==> src/rtl/opcode_fetch.sv <==
// Instruction fetch/predecode for the 6502 core: owns the PC, reads opcode and
// operand bytes, sizes the instruction, injects interrupts and hands off to decode.
module opcode_fetch #(
   parameter logic [7:0] RESET_PC = 8'h00
) (
   input  logic       clk,
   input  logic       rst,
   input  logic       rdy,
   output logic       mem_rd,
   output logic [7:0] mem_addr,
   input  logic [7:0] mem_data_in,
   input  logic       pc_load,
   input  logic [7:0] pc_load_addr,
   input  logic       nmi,
   input  logic       irq,
   input  logic       irq_mask,
   output logic       int_ack,
   output logic [1:0] int_kind,
   output logic [7:0] instruction,
   output logic [7:0] operand_lo,
   output logic [7:0] operand_hi,
   output logic [1:0] instr_len,
   output logic [7:0] instr_pc,
   output logic       instr_valid,
   input  logic       instr_ready,
   output logic [2:0] dbg_state
);

   // Handshake: decode takes the instruction on a rising clk edge where
   // instr_valid and instr_ready are both 1; outputs hold while valid and not ready.

   typedef enum logic [2:0] {
      S_REQ  = 3'd0,
      S_OP   = 3'd1,
      S_B1   = 3'd2,
      S_B2   = 3'd3,
      S_HOLD = 3'd4
   } state_t;

   state_t     state_q, state_d;
   logic [7:0] pc_q, pc_d;
   logic [7:0] instr_q, instr_d;
   logic [7:0] op_lo_q, op_lo_d;
   logic [7:0] op_hi_q, op_hi_d;
   logic [1:0] len_q, len_d;
   logic [7:0] ipc_q, ipc_d;
   logic [1:0] kind_q, kind_d;
   logic       int_take;
   logic [1:0] op_len;

   function automatic logic [1:0] len_of(input logic [7:0] op);
      logic [3:0] lo_n;
      lo_n = op[3:0];
      if (lo_n == 4'h8 || lo_n == 4'hA || op == 8'h00 || op == 8'h40 || op == 8'h60)
         len_of = 2'd1;
      else if (lo_n == 4'hC || lo_n == 4'hD || lo_n == 4'hE || op == 8'h20 ||
               (lo_n == 4'h9 && op[4]))
         len_of = 2'd3;
      else
         len_of = 2'd2;
   endfunction

   always_comb begin
      state_d  = state_q;
      pc_d     = pc_q;
      instr_d  = instr_q;
      op_lo_d  = op_lo_q;
      op_hi_d  = op_hi_q;
      len_d    = len_q;
      ipc_d    = ipc_q;
      kind_d   = kind_q;
      mem_rd   = 1'b0;
      mem_addr = 8'h00;
      int_ack  = 1'b0;
      int_take = nmi | (irq & ~irq_mask);
      op_len   = len_of(mem_data_in);

      if (rst) begin
         state_d = S_REQ;
      end else if (pc_load) begin
         pc_d    = pc_load_addr;
         state_d = S_REQ;
      end else if (rdy) begin
         case (state_q)
            S_REQ: begin
               if (int_take) begin
                  instr_d = 8'h00;
                  op_lo_d = 8'h00;
                  op_hi_d = 8'h00;
                  len_d   = 2'd1;
                  ipc_d   = pc_q;
                  kind_d  = nmi ? 2'b10 : 2'b01;
                  int_ack = 1'b1;
                  state_d = S_HOLD;
               end else begin
                  mem_rd   = 1'b1;
                  mem_addr = pc_q;
                  state_d  = S_OP;
               end
            end
            S_OP: begin
               instr_d = mem_data_in;
               ipc_d   = pc_q;
               len_d   = op_len;
               kind_d  = 2'b00;
               op_lo_d = 8'h00;
               op_hi_d = 8'h00;
               if (op_len != 2'd1) begin
                  mem_rd   = 1'b1;
                  mem_addr = pc_q + 8'd1;
                  state_d  = S_B1;
               end else begin
                  state_d  = S_HOLD;
               end
            end
            S_B1: begin
               op_lo_d = mem_data_in;
               if (len_q == 2'd3) begin
                  mem_rd   = 1'b1;
                  mem_addr = pc_q + 8'd2;
                  state_d  = S_B2;
               end else begin
                  state_d  = S_HOLD;
               end
            end
            S_B2: begin
               op_hi_d = mem_data_in;
               state_d = S_HOLD;
            end
            S_HOLD: begin
               // Injected interrupts leave the PC at the return address.
               if (instr_ready) begin
                  pc_d    = (kind_q == 2'b00) ? (ipc_q + {6'b0, len_q}) : pc_q;
                  state_d = S_REQ;
               end
            end
            default: state_d = S_REQ;
         endcase
      end
   end

   always_ff @(posedge clk) begin
      if (rst) begin
         state_q <= S_REQ;
         pc_q    <= RESET_PC;
         instr_q <= 8'h00;
         op_lo_q <= 8'h00;
         op_hi_q <= 8'h00;
         len_q   <= 2'd0;
         ipc_q   <= 8'h00;
         kind_q  <= 2'b00;
      end else begin
         state_q <= state_d;
         pc_q    <= pc_d;
         instr_q <= instr_d;
         op_lo_q <= op_lo_d;
         op_hi_q <= op_hi_d;
         len_q   <= len_d;
         ipc_q   <= ipc_d;
         kind_q  <= kind_d;
      end
   end

   assign instruction = instr_q;
   assign operand_lo  = op_lo_q;
   assign operand_hi  = op_hi_q;
   assign instr_len   = len_q;
   assign instr_pc    = ipc_q;
   assign int_kind    = kind_q;
   assign instr_valid = (state_q == S_HOLD);
   assign dbg_state   = state_q;

endmodule

==> config.mk <==
export PLATFORM = asap7
export DESIGN_NAME = opcode_fetch
export DESIGN_NICKNAME = d
export VERILOG_FILES = /design/src/rtl/opcode_fetch.sv
export SDC_FILE = /design/constraint.sdc
export NUM_CORES = 1
export LEC_CHECK = 0
export ABC_CLOCK_PERIOD_IN_PS = 768
export BUFFER_PORTS_ARGS = -buffer_cell BUFx2_ASAP7_75t_R
export CORE_AREA = 3 3 16.4 16.6
export CORNER = WC
export CTS_CLUSTER_DIAMETER = 20
export CTS_CLUSTER_SIZE = 10
export DETAILED_ROUTE_END_ITERATION = 10
export DIE_AREA = 0 0 19.4 19.6
export GPL_TIMING_DRIVEN = 1
export PLACE_DENSITY = 0.48
export SLEW_MARGIN = 10
export SYNTH_ARGS = -nofsm -noshare
export SYNTH_HDL_FRONTEND = slang
export SYNTH_SLANG_ARGS = --single-unit
==> constraint.sdc <==
# times in ps, capacitances in fF
create_clock -name clk -period 768 [get_ports clk]
set_input_delay 76.8 -clock clk [delete_from_list [all_inputs] [get_ports clk]]
set_output_delay 76.8 -clock clk [all_outputs]
set_load 1 [all_outputs]
==> impl_metrics.csv, run 1 <==
group,metric,value,unit
worst_setup_path,crit_required,691,ps
clocking,cts.sink_count,47,
grt,grt_max_degree,35,
clocking,post_cts_resized,0,
route,routed-wl-m4,91,um
synthesis,syn-cell-area,43.6,um2
grt,grt_pass1_wl,1820,um
worst_setup_path,r2r_cells,6,
route,vias_per_cell,6.64,
timing,worst_hold_slack,31.6,ps
worst_setup_path,cp_max_fo,13,
synthesis,synth_area_leaders,"DFFHQNx1 31%, OA21x2 6.3%, AND3x1 5.8%",
placement,dp_hpwl,987,um
route,wl_m2,499,um
layout,diodes,0,
power_and_ir_drop,powerDensity,2510,mW/mm2
clocking,cts_buffer_depth,2,
layout,drive_gt1_share,39.9,%
synthesis,ys_ff_latch,47,
floorplanning,die_h,19.6,um
synthesis,async_reset_ff_share,0,%
route,first_pass_iters,4,
clocking,cts-root-buf,"BUFx4",
worst_hold_path,holdPathEnd,"int_kind[0]",
clocking,path_clk_slew,42,ps
placement,port_buffers,73,
worst_setup_path,critPathKind,"flip-flop to primary output",
route,antenna_left,0,
route,vias,3433,
synthesis,yosysWarnings,1,
floorplanning,dieArea,380,um2
worst_hold_path,worstHoldStart,"nmi",
route,wl_m3,531,um
layout,n_fill_cell,842,
power_and_ir_drop,p_leak,654,nW
route,drc,0,
grt,overflow,0,
timing,fin_crit_sh,87.3,%
clocking,cts_tree,"built",
synthesis,synthesis.nets,403,
timing,slew_viol_final,0,
worst_setup_path,regToRegEndpoint,"instr_pc[2]",
route,wl_per_cell,2.40,um
floorplanning,pin_count,74,
clocking,clk_latency,84,ps
floorplanning,num_rows,49,
timing,worst_pin_slew,219,ps
worst_hold_path,hold_path_class,"primary input to flip-flop",
synthesis,netlist_top_cells_count,"58 x INVx1, 47 x DFFHQNx1, 29 x AND3x1",
clocking,cts_setup_buffers,0,
synthesis,synth_top_area_share,31.4,%
layout,fin_nets,444,
timing,finalHoldViolCount,0,
synthesis,synth_ff_type,"DFFHQNx1",
floorplanning,die_w,19.4,um
worst_hold_path,whs_path_depth,3,
synthesis,seq_area_frac_synth,31.4,%
route,drt_iter0_markers,122,
clocking,postCtsHoldBufs,0,
worst_setup_path,arrival,594,ps
timing,setup_viol,0,
timing,setup_tns,0,ps
clocking,htree_levels,2,
flow_run,drv_cap,0,
synthesis,synth_cells,378,
timing,rsz0062_at_grt,"false",
run_status,status,"complete, no violations",
synthesis,avgSynthCellArea,0.115,um2
power_and_ir_drop,vdd_drop_max,0.528,mV
timing,max-slew-margin-rel,31.7,%
worst_setup_path,crit_path_end_kind,"primary output",
clocking,numCtsBuffers,5,
grt,grt_util_all_layers,3.81,%
worst_setup_path,start_kind,"flip-flop",
synthesis,synth_most_common_cell,"INVx1",
layout,area_growth,13.1,%
timing,period_needed,670,ps
floorplanning,start_util,24.7,%
synthesis,yosys.area.top_type,"DFFHQNx1",
floorplanning,core-area,176,um2
route,routed_wl,1240,um
worst_setup_path,r2r_slack,205,ps
worst_setup_path,r2r_start,"dbg_state[2]",
timing,fmax,1490,MHz
synthesis,synth_cell_types,32,
grt,grt_pass1_vias,3139,
placement,routabilityCongestion,0.573,
timing,finClkSkew,5.17,ps
-- how the worst max path moves through the flow --
stage | start | endpoint | cells after the start
5_1_grt | dbg_state[0] | mem_addr[7] | 6
4_1_cts | dbg_state[0] | mem_addr[7] | 6
3_3_place_gp | dbg_state[0] | mem_addr[7] | 6
6_report | dbg_state[0] | mem_addr[7] | 6
3_5_place_dp | dbg_state[0] | mem_addr[7] | 6
2_1_floorplan | pc_q[1] | mem_addr[7] | 6
-- where the power goes --
part	switching, mW	total [mW]	internal, mW
clock network	0.0190	0.0389	0.0199
registers	0.00279	0.0620	0.0591
logic	0.0119	0.0227	0.0102
total	0.0337	0.124	0.0892
-- worst max-delay path, stage by stage, from the launching register on --
cell	delay, ps
DFFHQNx1	129
INVx2	43
AND3x1	101
AND3x1	100
AO211x2	67
OA211x2	38
BUFx2	29
-- flip-flops by register name (all words and copies together), names as in the netlist --
name	cells
instr_pc	8
instruction	8
instr_len	2
operand_lo	8
dbg_state	3
pc_q	8
int_kind	2
operand_hi	8
-- stage by stage --
| stage | area (um2) | util, % | power (mW) | instances | setup WS (ps) |
|---|---|---|---|---|---|
| after floorplan | 43.6 | - | 0.0835 | 378 | 283 |
| after global placement | 48.3 | 27.4 | 0.0872 | 510 | 208 |
| after detailed placement | 48.3 | 27.4 | 0.0871 | 510 | 201 |
| after CTS | 49.3 | 27.9 | 0.125 | 517 | 100 |
| after global routing | 49.3 | 27.9 | 0.128 | 517 | 75.3 |
| final | 49.3 | 27.9 | 0.124 | 517 | 97.5 |
-- layout by cell type (no fill, tap or decap), drive strengths merged, types with 2 or more instances in the layout --
| master | count |
|---|---|
| AO21 | 18 |
| NAND2 | 25 |
| AND5 | 2 |
| AO221 | 2 |
| AO32 | 2 |
| XNOR2 | 4 |
| OAI21 | 4 |
| OR3 | 20 |
| NAND3 | 2 |
| AOI21 | 10 |
| OR2 | 6 |
| AND3 | 29 |
| OA211 | 21 |
| AO211 | 4 |
| AND4 | 6 |
| OR4 | 7 |
| OA21 | 27 |
| AND2 | 17 |
| BUF | 81 |
| INV | 61 |
| DFFHQN | 47 |
| NOR2 | 17 |
-- cell type report --
type | count | area (um2) | area share (%)
clock buffer | 6 | 0.948 | 1.92
clock inverter | 1 | 0.0729 | 0.148
inverter | 60 | 2.65 | 5.38
multi-input combinational | 230 | 23.6 | 47.9
sequential | 47 | 13.7 | 27.8
tap | 98 | 2.86 | 5.80
timing repair buffer | 75 | 5.47 | 11.1
-- logic make-up after synthesis --
logic type               count (synthesis)  share of synthesized area (%)
AND/OR/NAND/NOR                        131                           27.2
flip-flops                              47                           31.4
adder cells (fa/ha/maj)                  1                          0.468
AO/OA/AOI/OAI                           93                           24.6
XOR/XNOR                                 5                           1.84
buffers and inverters                  101                           14.4
-- layer usage --
metal	share of wire, %	global-route usage [%]	up-vias
M1	-	-	1329
M2	40	8.02	1819
M3	43	6.84	219
M4	7.3	1.35	66
M5	9.5	2.51	0
M6	0	0	0
M7	0	0	-
Power figures use the tool's default switching activity.
==> run 2: changes to the inputs <==
==> constraint.sdc (replaced) <==
# times in ps, capacitances in fF
create_clock -name clk -period 768 [get_ports clk]
set_input_delay 0 -clock clk [delete_from_list [all_inputs] [get_ports clk]]
set_output_delay 0 -clock clk [all_outputs]
set_load 1 [all_outputs]
==> impl_metrics.csv, run 2 (synthesized netlist as in run 1, its figures left out) <==
group,metric,value,unit
timing,fin_crit_sh,78.3,%
route,vias_per_cell,6.39,
grt,grt_max_degree,35,
power_and_ir_drop,powerDensity,2490,mW/mm2
layout,layout.cells.most_common,"BUFx2",
flow_run,drv_cap,0,
floorplanning,start_util,24.7,%
placement,dp_hpwl,987,um
layout,diodes,0,
timing,period_needed,601,ps
route,antenna_left,0,
timing,rsz0062_at_grt,"false",
floorplanning,core-area,176,um2
placement,dp.cells,510,
clocking,cts-root-buf,"BUFx4",
grt,grt_pass1_vias,3409,
route,drc,0,
worst_setup_path,crit_required,768,ps
route,first_pass_iters,4,
layout,final_cells,558,
placement,port_buffers,73,
worst_hold_path,hold_path_class,"primary input to flip-flop",
timing,setup_viol,0,
clocking,cts_tree,"built",
power_and_ir_drop,power_frac_comb,19.2,%
floorplanning,die_h,19.6,um
timing,worst_pin_slew,212,ps
power_and_ir_drop,p_leak,699,nW
worst_setup_path,cp_slowest_cell,"DFFHQNx1",
clocking,cts.sink_count,47,
layout,n_fill_cell,849,
power_and_ir_drop,vdd_drop_max,0.747,mV
layout,area_growth,20.2,%
clocking,htree_levels,2,
floorplanning,num_rows,49,
timing,setup_tns,0,ps
worst_setup_path,crit_path_end_kind,"primary output",
clocking,cts_setup_buffers,0,
worst_setup_path,crit_top_cell,"AND3x1",
power_and_ir_drop,swShare,26.0,%
worst_setup_path,r2r_cells,6,
layout,drive_gt1_share,45.2,%
route,routed_wl,1260,um
timing,finalHoldViolCount,0,
route,wl_per_cell,2.25,um
clocking,post_cts_resized,0,
power_and_ir_drop,clkPwrFrac,33.3,%
worst_setup_path,regToRegEndpoint,"instr_pc[3]",
clocking,numCtsBuffers,5,
worst_setup_path,slowest_delay,126,ps
layout,final_cell_mix,"116 x BUFx2, 58 x INVx1, 47 x DFFHQNx1",
layout,fin_nets,484,
worst_setup_path,r2r_slack,200,ps
worst_setup_path,timing.critical_path.to,"mem_addr[7]",
worst_setup_path,r2r_start,"dbg_state[2]",
floorplanning,pin_count,74,
floorplanning,die_w,19.4,um
worst_setup_path,cp_max_fo,13,
timing,slew_viol_final,0,
route,drt_iter0_markers,93,
clocking,postCtsHoldBufs,39,
worst_setup_path,critPathKind,"flip-flop to primary output",
layout,utilization,29.7,%
grt,grt_pass1_wl,1860,um
timing,fmax,1660,MHz
placement,routabilityCongestion,0.556,
route,vias,3568,
worst_setup_path,arrival,601,ps
worst_setup_path,start_kind,"flip-flop",
run_status,status,"complete, no violations",
grt,overflow,0,
timing,max-slew-margin-rel,33.8,%
grt,grt_util_all_layers,3.88,%
power_and_ir_drop,p_int,0.0959,mW
clocking,clk_latency,86,ps
clocking,path_clk_slew,44,ps
clocking,cts_buffer_depth,2,
worst_setup_path,worstPathCellList,"INVx2 > AND3x1 > AND3x1 > AO211x2 > OA211x2 > BUFx2",
floorplanning,dieArea,380,um2
timing,finClkSkew,6.54,ps
power_and_ir_drop,power.switching,0.0339,mW
worst_setup_path,crit_start,"dbg_state[0]",
power_and_ir_drop,seq_power_share,47.5,%
-- run 2: metal layers --
| layer | track usage, % | wire length, um | part of all wire (%) | vias to the layer above |
|---|---|---|---|---|
| M7 | 0 | 0 | 0 | - |
| M2 | 8.05 | 503 | 40 | 1901 |
| M4 | 1.19 | 79 | 6.3 | 63 |
| M3 | 7.41 | 564 | 45 | 194 |
| M1 | - | - | - | 1410 |
| M5 | 2.30 | 110 | 8.8 | 0 |
| M6 | 0 | 0 | 0 | 0 |
-- run 2: worst max-delay path: cells and delay by family (launching register included) --
kind,cells,cell delay (ps)
AND/OR/NAND/NOR,2,207
flip-flops,1,126
AO/OA/AOI/OAI,2,107
buffers and inverters,2,74
-- run 2: worst min path at each step --
| stage | from | to | slack [ps] | cells after the start |
|---|---|---|---|---|
| after detailed placement | nmi | int_kind[0] | 53 | 3 |
| after global routing | mem_data_in[4] | operand_lo[4] | 1 | 4 |
| final | mem_data_in[4] | instruction[4] | 3 | 4 |
| after floorplan | nmi | int_kind[0] | 17 | 2 |
| after CTS | mem_data_in[4] | instruction[4] | 0.7 | 4 |
| after global placement | nmi | int_kind[0] | 51 | 3 |
-- run 2: per-stage QoR --
step	worst slack, ps	hold slack (ps)	power (mW)	cell area (um2)
6_report	167	3.09	0.131	52.4
5_1_grt	142	1.12	0.134	52.4
4_1_cts	167	0.709	0.131	52.3
3_5_place_dp	209	52.6	0.0871	48.3
3_3_place_gp	217	50.9	0.0872	48.3
2_1_floorplan	288	16.9	0.0835	43.6
-- run 2: power by group through the flow --
| stage | clock network, mW | registers (mW) | logic (mW) |
|---|---|---|---|
| floorplan | 0 | 0.0634 | 0.0201 |
| global placement | 0 | 0.0644 | 0.0227 |
| detailed placement | 0 | 0.0644 | 0.0227 |
| CTS | 0.0441 | 0.0620 | 0.0253 |
| global route | 0.0456 | 0.0622 | 0.0266 |
| finish | 0.0434 | 0.0620 | 0.0251 |
-- run 2: final cells by class --
cell class                 instances  area [um2]  area share [%]
multi-input combinational        230        23.6            45.0
inverter                          60        2.65            5.06
sequential                        47        13.7            26.1
clock buffer                       8        1.22            2.34
timing repair buffer             115        8.38            16.0
tap                               98        2.86            5.45
==> run 3: changes to the inputs <==
Settings changed: ABC_CLOCK_PERIOD_IN_PS 768 to 496, PLACE_DENSITY 0.48 to 0.49.
Clock period 768 ps to 496 ps, I/O delays scaled along.
==> impl_metrics.csv, run 3 (synthesized netlist as in run 1, its figures left out) <==
group,metric,value,unit
run_status,status,"complete, no violations",
timing,setup_tns,0,ps
worst_setup_path,crit_required,586,ps
timing,slew_viol_final,0,
worst_setup_path,cp_max_fo,13,
floorplanning,die_h,19.6,um
route,first_pass_iters,4,
grt,grt_max_degree,35,
timing,worst_pin_slew,172,ps
floorplanning,num_rows,49,
timing,rsz0062_at_grt,"false",
route,vias,3664,
timing,max-slew-margin-rel,46.1,%
layout,final_cell_area,54.5,um2
clocking,htree_levels,2,
worst_setup_path,start_kind,"flip-flop",
grt,overflow,0,
timing,setup_ws,16.5,ps
layout,layout.cells.most_common,"BUFx2",
timing,worst_hold_slack,3.29,ps
clocking,cts_tree,"built",
route,routed-wl-m4,91,um
layout,area_growth,25.1,%
power_and_ir_drop,powerDensity,3460,mW/mm2
timing,finalHoldViolCount,0,
floorplanning,start_util,24.7,%
placement,placed_area,49.4,um2
worst_setup_path,crit_path_end_kind,"flip-flop",
layout,utilization,30.9,%
timing,setup_viol,0,
route,routed_wl,1310,um
flow_run,drv_cap,0,
layout,fin_nets,510,
layout,n_fill_cell,866,
route,drc,0,
clocking,cts.sink_count,47,
clocking,cts-root-buf,"BUFx4",
timing,fin_crit_sh,96.7,%
floorplanning,dieArea,380,um2
grt,grt_util_all_layers,4.00,%
route,vias_per_cell,6.27,
timing,fmax,2090,MHz
route,wl_per_cell,2.24,um
clocking,path_clk_slew,48,ps
power_and_ir_drop,p_leak,741,nW
clocking,cts_buffer_depth,2,
route,drt_iter0_markers,103,
layout,diodes,0,
route,wl_m3,607,um
timing,period_needed,479,ps
clocking,clk_latency,88,ps
route,antenna_left,0,
worst_setup_path,arrival,569,ps
floorplanning,pin_count,74,
placement,dp_hpwl,1010,um
layout,final_cell_mix,"134 x BUFx2, 58 x INVx1, 47 x DFFHQNx1",
floorplanning,core-area,176,um2
clocking,numCtsBuffers,5,
worst_hold_path,hold_path_class,"primary input to flip-flop",
worst_setup_path,critPathKind,"flip-flop to flip-flop",
placement,post-place-ws,47.5,ps
placement,routabilityCongestion,0.548,
route,wl_m2,507,um
placement,port_buffers,73,
timing,finClkSkew,7.25,ps
layout,drive_gt1_share,48.6,%
floorplanning,die_w,19.4,um
grt,grt_pass1_vias,3450,
grt,grt_pass1_wl,1920,um
power_and_ir_drop,vdd_drop_max,1.02,mV
==> run 3: cell types whose count changed in the layout (fill, tap and decap cells not counted), moves of 2 or more <==
| cell | delta |
|---|---|
| BUFx2 | +18 |
| BUFx6f | +3 |
| INVx3 | +2 |
| BUFx3 | +3 |
| AND3x1 | -2 |
==> run 3: worst paths after layout <==
check        slack [ps]        endpoint            from  cells past startpoint
min reg2reg         104   operand_hi[2]   operand_hi[2]                      3
min                   3  instruction[5]  mem_data_in[5]                      4
max                  17   operand_hi[1]    dbg_state[0]                      7
max reg2reg          17   operand_hi[1]    dbg_state[0]                      7
==> run 3: metal layers <==
| metal | GRT usage (%) | vias up | share of wire (%) |
|---|---|---|---|
| M3 | 7.85 | 203 | 46 |
| M7 | 0 | - | 0 |
| M1 | - | 1466 | - |
| M6 | 0 | 0 | 0 |
| M2 | 8.11 | 1939 | 39 |
| M5 | 2.23 | 0 | 7.8 |
| M4 | 1.29 | 56 | 7.0 |
==> run 3: where the power goes <==
group / internal (mW) / total [mW] / switching, mW / leakage (nW)
Clock: 0.0174 / 0.0505 / 0.0331 / 13.2
Sequential: 0.0915 / 0.0948 / 0.00321 / 123
Combinational: 0.0210 / 0.0430 / 0.0214 / 605
==> run 3: what timing repair did <==
action | in CTS | in global routing
setup buffers | 3 | 1
setup endpoints to repair | 8 | 6
pin swaps | 2 | 0
cloned | 0 | 1
hold endpoints to repair | 37 | 1
hold buffers | 46 | 1
resized for setup | 6 | 5
==> run 3: stage by stage <==
step                power, mW  instances
finish                  0.188        584
global route            0.195        584
CTS                     0.189        581
detailed placement      0.136        524
global placement        0.136        524
floorplan               0.129        378
==> run 3: worst max-delay path, cell delays in order, from the launching register on <==
cell	delay (ps)
DFFHQNx1	94
AND3x1	40
OA211x2	79
OR4x1	123
BUFx2	66
NAND2x1	22
AOI21x1	18
BUFx2	35
==> run 3: layout make-up <==
cell class              instances  area, um2  area share (%)
flip-flops and latches         47       13.7            25.1
well taps                      98       2.86            5.24
multi-input cells             231       24.0            44.0
clock buffers                   5      0.510           0.936
inverters                      60       2.67            4.89
repair buffers                140       10.5            19.2
clock inverters                 3      0.292           0.535
